File: src/rtl/bayes_posterior_engine.sv
// Accumulates per-class posteriors (stochastic popcount or log-sum), then sequential argmax.
// Latency: last beat accepted in cycle c -> out_valid high in cycle c+1+NCLASS.
// Backpressure: in_ready only in ACCUM; result held in DONE until out_ready.
module bayes_posterior_engine #(
  parameter int NCLASS     = 4,
  parameter int LW         = 8,
  parameter int NOBS       = 8,
  parameter int STREAM_LEN = 255,
  parameter int IW         = $clog2(NCLASS),
  parameter int AW         = ((LW + $clog2(NOBS + 1)) > $clog2(STREAM_LEN + 1)) ?
                             (LW + $clog2(NOBS + 1)) : $clog2(STREAM_LEN + 1)
) (
  input  logic                 clk,
  input  logic                 rst_n,
  input  logic                 start,
  input  logic                 mode,
  input  logic                 abort,
  output logic                 busy,
  input  logic                 in_valid,
  output logic                 in_ready,
  input  logic [NCLASS-1:0]    in_bits,
  input  logic [NCLASS*LW-1:0] in_logs,
  output logic                 out_valid,
  input  logic                 out_ready,
  output logic [IW-1:0]        out_class,
  output logic [AW-1:0]        out_score
);

  typedef enum logic [1:0] {IDLE, ACCUM, ARGMAX, DONE} state_t;

  state_t          state;
  logic            mode_r;
  logic [AW-1:0]   acc [NCLASS];
  logic [AW-1:0]   count;
  logic [IW-1:0]   idx;
  logic [AW-1:0]   best;
  logic [IW-1:0]   best_idx;

  logic [AW-1:0]   target;
  logic [AW-1:0]   count_nxt;
  logic [AW-1:0]   cand;
  logic            take;

  // Beat target depends on the mode latched at start
  assign target    = mode_r ? AW'(NOBS) : AW'(STREAM_LEN);
  assign count_nxt = count + 1'b1;

  // Argmax step: class 0 seeds the running best; later classes must strictly win so ties keep the lower index
  always_comb begin
    cand = acc[idx];
    take = 1'b0;
    if (idx == '0)
      take = 1'b1;
    else if (mode_r)
      take = (cand < best);
    else
      take = (cand > best);
  end

  // Control FSM with accumulators and registered outputs; abort overrides everything outside IDLE
  always_ff @(posedge clk or negedge rst_n) begin
    if (!rst_n) begin
      state     <= IDLE;
      mode_r    <= 1'b0;
      count     <= '0;
      idx       <= '0;
      best      <= '0;
      best_idx  <= '0;
      busy      <= 1'b0;
      in_ready  <= 1'b0;
      out_valid <= 1'b0;
      out_class <= '0;
      out_score <= '0;
      for (int k = 0; k < NCLASS; k++) acc[k] <= '0;
    end else if (abort && (state != IDLE)) begin
      state     <= IDLE;
      count     <= '0;
      idx       <= '0;
      busy      <= 1'b0;
      in_ready  <= 1'b0;
      out_valid <= 1'b0;
      for (int k = 0; k < NCLASS; k++) acc[k] <= '0;
    end else begin
      case (state)
        IDLE: begin
          if (start) begin
            mode_r   <= mode;
            count    <= '0;
            busy     <= 1'b1;
            in_ready <= 1'b1;
            state    <= ACCUM;
            for (int k = 0; k < NCLASS; k++) acc[k] <= '0;
          end
        end
        ACCUM: begin
          if (in_valid && in_ready) begin
            for (int k = 0; k < NCLASS; k++) begin
              if (mode_r)
                acc[k] <= acc[k] + AW'(in_logs[k*LW +: LW]);
              else
                acc[k] <= acc[k] + AW'(in_bits[k]);
            end
            count <= count_nxt;
            if (count_nxt == target) begin
              in_ready <= 1'b0;
              idx      <= '0;
              state    <= ARGMAX;
            end
          end
        end
        ARGMAX: begin
          if (take) begin
            best     <= cand;
            best_idx <= idx;
          end
          if (idx == IW'(NCLASS - 1)) begin
            out_class <= take ? idx : best_idx;
            out_score <= take ? cand : best;
            out_valid <= 1'b1;
            state     <= DONE;
          end else begin
            idx <= idx + 1'b1;
          end
        end
        DONE: begin
          if (out_ready) begin
            out_valid <= 1'b0;
            busy      <= 1'b0;
            state     <= IDLE;
          end
        end
        default: state <= IDLE;
      endcase
    end
  end

endmodule

File: config.mk
export PLATFORM = ihp-sg13g2
export DESIGN_NAME = bayes_posterior_engine
export DESIGN_NICKNAME = d
export VERILOG_FILES = /design/src/rtl/bayes_posterior_engine.sv
export SDC_FILE = /design/constraint.sdc
export NUM_CORES = 1
export LEC_CHECK = 0
export ABC_AREA = 0
export BUFFER_PORTS_ARGS = -buffer_cell sg13g2_buf_2
export CORE_MARGIN = 24
export CORE_UTILIZATION = 55
export DETAILED_ROUTE_END_ITERATION = 7
export GPL_ROUTABILITY_DRIVEN = 1
export PLACE_DENSITY = 0.87
export RECOVER_POWER = 50
export SKIP_LAST_GASP = 1
export SYNTH_ARGS = -nofsm -noshare
export SYNTH_HDL_FRONTEND = slang
export SYNTH_SLANG_ARGS = --single-unit
File: constraint.sdc
create_clock -name clk -period 2.05 [get_ports clk]
set_clock_uncertainty 0.2 [all_clocks]
set_input_delay 0.41 -clock clk [delete_from_list [all_inputs] [get_ports clk]]
set_output_delay 0.41 -clock clk [all_outputs]
set_load 0.005 [all_outputs]
==> results.yml, run 1 <==
outcome:
  status: "finished, violations left"
  violations: "fanout limit, setup timing"
clocking:
  clk_pin_slew_ns: 0.03
  cts_tree: "built"
  numClockSinks: 96
  h-tree-depth: 4
  clk_path_buf_depth: 2
  cts_hold_buf: 0
  cts_root_buffer: "buf_8"
  numCtsBuffers: 17
  clk_latency_ns: 0.30
die:
  io_pins: 60
  start_util_pct: 56.5
  dieWidth_um: 207
  nWellTaps: 0
  dieArea_um2: 42800
  die_y_um: 207
  num_rows: 41
  core_um2: 24500
drt:
  drt-total-wl_mm: 34.0
  wl_per_cell_um: 26.8
  vias_per_cell: 6.81
  antenna_left: 0
  drc: 0
  first_pass_iters: 5
  drt-initial-drc-count: 969
  num_vias: 8653
setup_path:
  max_stage_delay_ns: 0.25
  crit_buf_inv: 4
  path_cells: "buf_8 -> mux4_1 -> xnor2_1 -> nand4_1 -> nor4_2 -> a221oi_1 -> a221oi_1 -> nor2b_2 -> buf_2 -> buf_8 -> buf_8 -> nor2_2 -> nor2_1 -> a21oi_1"
  start_kind: "flip-flop"
  critPathArrivalTime_ns: 2.27
  cpMostUsedCell: "buf_8"
  critical_path.slowest_cell: "mux4_1"
  setup.worst_path.class: "reg2reg"
  critPathTopFamily: "simple AND/OR/NAND/NOR gates"
  crit_path_end_kind: "flip-flop"
  worstPathMaxFanout: 5
  required_ns: 2.02
global_route:
  grt_pass1_wl_mm: 50.6
  grt_max_degree: 17
  first_global_vias: 7884
  overflow: 0
  antenna_found_initial: 0
  grt_use_total_pct: 9.94
sta:
  worst_pin_slew_ns: 0.325
  hold_violations: 0
  maxSlewViolCount: 0
  period_needed_ns: 2.31
  drv_fanout: 1
  max_freq_ghz: 0.434
  setup_viol: 50
  slew_headroom_pct: 87.0
  tns_ns: -7.51
  rsz0062_at_grt: "true"
  whs_ns: 0.107
  fin_crit_sh_pct: 112
  setup_ws_ns: -0.256
logic_synthesis:
  synth_cells: 998
  netlist_top_cells_area: "dfrbpq_1, o21ai_1, mux2_1, nand2_1, a21oi_1"
  synth_cell_type_count: 36
  synthTopCellsByCount: "o21ai_1, nand2_1, dfrbpq_1, buf_1, a21oi_1"
  syn-cell-area_um2: 13900
  yosysMostFrequentCell: "o21ai_1"
  dominantRegCellSynth: "dfrbpq_1"
  ys_ff_latch: 96
  syn-num-nets: 1041
  synth_top_cell_by_area: "dfrbpq_1"
  synth_top_area_share_pct: 33.9
  synth_warnings: 1
  ys_seq_area_share_pct: 33.9
  syn_area_per_cell_um2: 13.9
layout:
  fin_area_um2: 17200
  post-route-util_pct: 70.1
  fillers: 1049
  nNetsFinal: 1316
  num_antenna_cells: 0
  area_delta_synth_final_pct: 24.1
  drive_above_1_share_pct: 15.4
placement:
  pre_cts_slack_ns: -0.255
  placed_area_um2: 15500
  dp_hpwl_mm: 23.6
  io_buffers: 59
  gp_congestion: 0.503
power:
  p_leak_nw: 602
  p_per_area_nw_per_um2: 553
  ir_drop_mv: 18.9
min_path:
  hold_class: "reg2reg"
flow_run:
  cap_violations: 0
final timing paths:
| kind | depth (start not counted) | slack, ns | endpoint | startpoint |
|---|---|---|---|---|
| max in group asynchronous | 3 | 0.88 | acc[47]$_DFFE_PN0P_ | rst_n |
| worst max register to register | 14 | -0.26 | best_idx[1]$_DFFE_PN0P_ | idx[0]$_DFFE_PN0P_ |
| worst min register to register | 2 | 0.11 | out_class[1]$_DFFE_PN0P_ | out_class[1]$_DFFE_PN0P_ |
| worst min-delay path | 2 | 0.11 | out_class[1]$_DFFE_PN0P_ | out_class[1]$_DFFE_PN0P_ |
| min in group asynchronous | 1 | 0.21 | out_score[9]$_DFFE_PN0P_ | rst_n |
| worst max-delay path | 14 | -0.26 | best_idx[1]$_DFFE_PN0P_ | idx[0]$_DFFE_PN0P_ |
flip-flops by register name (all words and copies together) (netlist names):
name,flops
idx,2
acc,48
count,12
in_ready,1
out_score,12
out_valid,1
out_class,2
busy,1
best_idx,2
best,12
mode_r,1
state,2
cell families after synthesis:
family / count (synthesis) / synth area share (%)
buffers and inverters: 153 / 8.66
flip-flops: 96 / 33.9
AO/OA/AOI/OAI: 257 / 18.7
AND/OR/NAND/NOR: 397 / 25.5
XOR/XNOR: 37 / 3.87
multiplexers: 58 / 9.33
timing repair:
| item | CTS | global route |
|---|---|---|
| endpoints found under the setup margin | 49 | 60 |
| setup buffers | 48 | 25 |
| resized for setup | 35 | 59 |
| pin swaps | 52 | 64 |
| endpoints found under the hold margin | 0 | 0 |
| cloned | 0 | 0 |
placed cells by master, fill, tap and decap left out, types with 40 or more instances in the layout:
cell type,count
a21oi_1,60
and2_1,42
buf_1,235
buf_2,100
dfrbpq_1,93
inv_1,40
mux2_1,45
nand2_1,99
nand3_1,49
nor2_1,58
o21ai_1,111
cell type report:
| type | instances | area [um2] | share of cell area, % |
|---|---|---|---|
| Timing Repair Buffer | 369 | 3400 | 19.8 |
| Multi-Input combinational cell | 749 | 8130 | 47.3 |
| Inverter | 40 | 218 | 1.26 |
| Sequential cell | 96 | 4710 | 27.4 |
| Clock buffer | 17 | 749 | 4.35 |
tightest hold or removal path: stages, from the launching register on:
cell	delay (ns)
dfrbpq_1	0.17
inv_1	0.04
a22oi_1	0.06
per-layer routing:
| metal | GRT usage (%) | up-vias | wire length (um) |
|---|---|---|---|
| Metal1 | - | 4134 | - |
| Metal2 | 26.9 | 3889 | 17300 |
| Metal3 | 13.7 | 620 | 12800 |
| Metal4 | 0.770 | 10 | 3940 |
| Metal5 | 0 | - | 22 |
metrics by stage:
step	instances	total power [mW]
floorplan	998	6.08
global route	1271	9.99
CTS	1256	8.89
global placement	1194	6.83
detailed placement	1194	6.98
finish	1271	9.52
power by group:
group	total, mW	switching, mW	internal [mW]
Clock	1.72	0.553	1.17
Sequential	3.17	0.187	2.99
Combinational	4.63	2.33	2.29
No activity file was read; power rests on OpenSTA's default activity.
==> inputs of run 2 (changes only) <==
- BUFFER_PORTS_ARGS: -buffer_cell sg13g2_buf_2 -> -buffer_cell sg13g2_buf_1
- REMOVE_ABC_BUFFERS: unset -> 1
==> results.yml, run 2 (synthesis results as in run 1) <==
outcome:
  status: "finished, violations left"
  violations: "fanout limit, setup timing"
clocking:
  numCtsBuffers: 17
  cts_root_buffer: "buf_8"
  clk_latency_ns: 0.30
  cts_hold_buf: 0
  cts_tree: "built"
  numClockSinks: 96
  h-tree-depth: 4
  clk_path_buf_depth: 2
  clk_pin_slew_ns: 0.03
die:
  core_um2: 24500
  die_y_um: 207
  dieArea_um2: 42800
  num_rows: 41
  io_pins: 60
  start_util_pct: 56.5
  dieWidth_um: 207
  nWellTaps: 0
power:
  power_mw: 9.71
  combinationalPowerShare_pct: 49.2
  p_clk_share_pct: 17.9
  ir_drop_mv: 17.9
  switching_power_mw: 3.22
  p_leak_nw: 588
  p_sw_share_pct: 33.2
  seq_power_share_pct: 32.8
  p_per_area_nw_per_um2: 560
  p_int_mw: 6.49
setup_path:
  crit_path_start: "mode_r$_DFFE_PN0P_"
  crit_path_end_kind: "flip-flop"
  rrSetupSlack_ns: -0.32
  r2r-end: "acc[7]$_DFFE_PN0P_"
  setup.worst_path.class: "reg2reg"
  worstReg2RegStart: "mode_r$_DFFE_PN0P_"
  worstRegToRegCells: 16
  critPathArrivalTime_ns: 2.32
  endpoint: "acc[7]$_DFFE_PN0P_"
  start_kind: "flip-flop"
  worstPathMaxFanout: 7
  required_ns: 2.00
placement:
  io_buffers: 59
  placed_cells: 1215
  placed_area_um2: 15500
  gp_congestion: 0.511
  dp_hpwl_mm: 24.5
drt:
  antenna_left: 0
  drt-initial-drc-count: 927
  num_vias: 9136
  wl_per_cell_um: 28.5
  drt-total-wl_mm: 36.9
  drc: 0
  first_pass_iters: 5
  vias_per_cell: 7.05
sta:
  worst_pin_slew_ns: 0.360
  hold_violations: 0
  rsz0062_at_grt: "true"
  maxSlewViolCount: 0
  max_freq_ghz: 0.423
  drv_fanout: 1
  setup_ws_ns: -0.315
  slew_headroom_pct: 85.6
  tns_ns: -9.93
  setup_viol: 51
  period_needed_ns: 2.37
  fin_crit_sh_pct: 115
layout:
  num_antenna_cells: 0
  final_cell_mix: "buf_1, o21ai_1, nand2_1"
  area_delta_synth_final_pct: 25.0
  largest_register: "acc"
  layout.cells.most_common: "buf_1"
  largest_register_ffs: 48
  fin_area_um2: 17300
  drive_above_1_share_pct: 10.6
  fin_cells: 1295
  post-route-util_pct: 70.6
  nNetsFinal: 1340
min_path:
  hold_class: "reg2reg"
  min-delay-start: "out_class[0]$_DFFE_PN0P_"
global_route:
  antenna_found_initial: 0
  grt_use_total_pct: 10.7
  grt_pass1_wl_mm: 53.7
  overflow: 0
  first_global_vias: 7982
  grt_max_degree: 17
flow_run:
  cap_violations: 0
==> run 2: cell types whose count changed in the layout (fill, tap and decap cells not counted), sizes merged <==
cell         change
buf             +23
dlygate4sd3      +1
==> run 2: worst min-delay path by stage <==
stage / slack [ns] / end / depth (start not counted)
after floorplan: 0.08 / count[9]$_DFFE_PN0P_ / 1
after global placement: 0.09 / out_class[1]$_DFFE_PN0P_ / 2
after detailed placement: 0.09 / out_class[0]$_DFFE_PN0P_ / 2
after CTS: 0.09 / mode_r$_DFFE_PN0P_ / 2
after global routing: 0.09 / mode_r$_DFFE_PN0P_ / 2
final: 0.10 / out_class[0]$_DFFE_PN0P_ / 2
==> run 2: layout make-up <==
type	count	area, um2
Sequential cell	96	4710
Clock buffer	17	749
Fill cell	1064	7210
Inverter	40	220
Multi-Input combinational cell	749	8170
Timing Repair Buffer	393	3490
==> run 2: critical path, cell delays in order (launching register included) <==
cell,delay (ns)
dfrbpq_2,0.19
buf_8,0.09
buf_8,0.07
buf_8,0.07
buf_8,0.07
and4_1,0.08
a21oi_2,0.11
buf_2,0.13
a22oi_1,0.11
or3_2,0.25
and2_1,0.11
a221oi_1,0.13
buf_1,0.13
mux2_1,0.13
nand4_1,0.10
and2_1,0.11
o21ai_1,0.12
==> run 2: layer usage <==
| metal | up-vias | global-route usage [%] | wire, um |
|---|---|---|---|
| Metal4 | 27 | 1.34 | 4940 |
| Metal3 | 789 | 14.0 | 13800 |
| Metal5 | - | 0 | 140 |
| Metal2 | 4134 | 29.1 | 18000 |
| Metal1 | 4186 | - | - |
==> run 2: power groups by stage <==
| stage | combinational, mW | sequential, mW | clock, mW |
|---|---|---|---|
| after global placement | 3.72 | 3.17 | 0 |
| after global routing | 5.10 | 3.21 | 1.81 |
| after CTS | 4.41 | 3.16 | 1.74 |
| after floorplan | 2.16 | 3.39 | 0 |
| final | 4.78 | 3.19 | 1.74 |
| after detailed placement | 3.87 | 3.18 | 0 |
==> run 2: what timing repair did <==
item | CTS | global route
setup endpoints to repair | 47 | 58
setup buffers | 28 | 46
pin swaps | 54 | 65
hold endpoints to repair | 0 | 0
resized for setup | 50 | 51
==> run 2: through the flow <==
| step | hold WS, ns | setup slack, ns |
|---|---|---|
| 2_1_floorplan | 0.0807 | -0.968 |
| 3_3_place_gp | 0.0855 | -0.209 |
| 3_5_place_dp | 0.0918 | -0.308 |
| 4_1_cts | 0.0921 | -0.179 |
| 5_1_grt | 0.0900 | -0.409 |
| 6_report | 0.100 | -0.315 |
==> inputs of run 3 (changes only) <==
- MAX_ROUTING_LAYER: unset -> Metal4
==> results.yml, run 3 (synthesis results as in run 1) <==
setup_path:
  rrSetupSlack_ns: -0.34
  setup.worst_path.class: "reg2reg"
  crit_buf_inv: 9
  start_kind: "flip-flop"
  crit_path_end_kind: "flip-flop"
  worstPathMaxFanout: 5
  critPathArrivalTime_ns: 2.37
  max_stage_delay_ns: 0.23
  required_ns: 2.03
  r2r-end: "acc[11]$_DFFE_PN0P_"
  critPathTopFamily: "buffers and inverters"
  cpMostUsedCell: "buf_2"
  worstReg2RegStart: "mode_r$_DFFE_PN0P_"
  critical_path.slowest_cell: "or3_2"
  path_cells: "buf_8 -> buf_2 -> buf_8 -> buf_8 -> and4_1 -> a21oi_2 -> buf_2 -> a22oi_1 -> or3_2 -> buf_2 -> buf_2 -> o21ai_1 -> a221oi_1 -> a221oi_1 -> buf_2 -> buf_4 -> o21ai_1 -> nand2_1 -> a21o_1"
  worstRegToRegCells: 19
sta:
  setup_ws_ns: -0.340
  hold_violations: 0
  tns_ns: -10.93
  rsz0062_at_grt: "true"
  worst_pin_slew_ns: 0.269
  whs_ns: 0.0956
  period_needed_ns: 2.39
  setup_viol: 52
  drv_fanout: 1
  maxSlewViolCount: 0
  slew_headroom_pct: 89.3
  max_freq_ghz: 0.418
  fin_crit_sh_pct: 117
global_route:
  grt_max_degree: 17
  first_global_vias: 8014
  grt_use_total_pct: 14.8
  antenna_found_initial: 0
  overflow: 0
  grt_pass1_wl_mm: 54.0
min_path:
  hold_path_depth: 2
  min-delay-start: "mode"
  hold_class: "in2reg"
  hold_path_end: "mode_r$_DFFE_PN0P_"
layout:
  drive_above_1_share_pct: 10.6
  area_delta_synth_final_pct: 25.0
  largest_register: "acc"
  largest_register_ffs: 48
  fin_area_um2: 17300
  num_antenna_cells: 0
  layout.cells.most_common: "buf_1"
  final_cell_mix: "buf_1, o21ai_1, nand2_1"
  nNetsFinal: 1337
die:
  num_rows: 41
  io_pins: 60
  nWellTaps: 0
  start_util_pct: 56.5
  dieArea_um2: 42800
  core_um2: 24500
  dieWidth_um: 207
  die_y_um: 207
outcome:
  status: "finished, violations left"
  violations: "fanout limit, setup timing"
placement:
  dp_hpwl_mm: 24.5
  placed_area_um2: 15500
  gp_congestion: 0.621
  io_buffers: 59
drt:
  drt-metal2-wl_mm: 18.6
  vias_per_cell: 7.17
  drt-total-wl_mm: 37.8
  antenna_left: 0
  wl_metal3_mm: 14.1
  drc: 0
  wl_per_cell_um: 29.2
  first_pass_iters: 5
  wl_metal4_mm: 5.19
  drt-initial-drc-count: 951
  num_vias: 9265
clocking:
  numCtsBuffers: 17
  h-tree-depth: 4
  cts_hold_buf: 0
  cts_tree: "built"
  cts_root_buffer: "buf_8"
  numClockSinks: 96
  clk_pin_slew_ns: 0.03
  clk_path_buf_depth: 2
  clk_latency_ns: 0.31
power:
  seq_power_share_pct: 32.8
  ir_drop_mv: 19.3
  p_int_mw: 6.49
  p_per_area_nw_per_um2: 561
  switching_power_mw: 3.24
  combinationalPowerShare_pct: 49.2
  power_mw: 9.73
  p_sw_share_pct: 33.3
  p_clk_share_pct: 18.0
  p_leak_nw: 588
flow_run:
  cap_violations: 0
run 3: cell count changes in the layout (fill, tap and decap cells not counted), sizes merged:
| cell | delta |
|---|---|
| buf | -3 |
run 3: layer usage:
metal / share of wire, % / track usage, % / vias to the layer above
Metal1: - / - / 4167
Metal2: 49 / 29.0 / 4248
Metal3: 37 / 14.1 / 850
Metal4: 14 / 1.36 / 0
Metal5: 0 / - / -
run 3: area by class of cell:
| cell class | count | area, um2 |
|---|---|---|
| sequential | 96 | 4710 |
| fill | 1066 | 7200 |
| inverter | 40 | 220 |
| clock buffer | 17 | 749 |
| multi-input combinational | 749 | 8150 |
| timing repair buffer | 390 | 3520 |
run 3: what timing repair did:
item	CTS	global route
resized for setup	50	53
pin swaps	54	62
setup buffers	28	43
gates cloned	0	0
setup endpoints to repair	47	59
run 3: worst max path at each step:
stage                       start                       end  slack, ns  cells past startpoint
4_1_cts        idx[0]$_DFFE_PN0P_       best[8]$_DFFE_PN0P_      -0.18                     12
5_1_grt        mode_r$_DFFE_PN0P_       acc[11]$_DFFE_PN0P_      -0.46                     19
6_report       mode_r$_DFFE_PN0P_       acc[11]$_DFFE_PN0P_      -0.34                     19
2_1_floorplan  idx[0]$_DFFE_PN0P_       best[0]$_DFFE_PN0P_      -0.97                      9
3_5_place_dp   idx[1]$_DFFE_PN0P_  out_score[4]$_DFFE_PN0P_      -0.31                     11
3_3_place_gp   idx[0]$_DFFE_PN0P_  out_score[7]$_DFFE_PN0P_      -0.21                     12
run 3: through the flow:
stage / instances / worst slack [ns] / utilization [%]
6_report: 1292 / -0.340 / 70.7
2_1_floorplan: 885 / -0.968 / -
5_1_grt: 1292 / -0.460 / 70.7
3_5_place_dp: 1215 / -0.308 / 63.3
3_3_place_gp: 1213 / -0.209 / 63.2
4_1_cts: 1260 / -0.179 / 68.6
run 3: power by group through the flow:
stage / Clock (mW) / Sequential (mW) / Combinational [mW]
6_report: 1.75 / 3.19 / 4.79
5_1_grt: 1.82 / 3.21 / 5.10
4_1_cts: 1.74 / 3.16 / 4.41
3_5_place_dp: 0 / 3.18 / 3.87
3_3_place_gp: 0 / 3.17 / 3.72
2_1_floorplan: 0 / 3.39 / 2.16
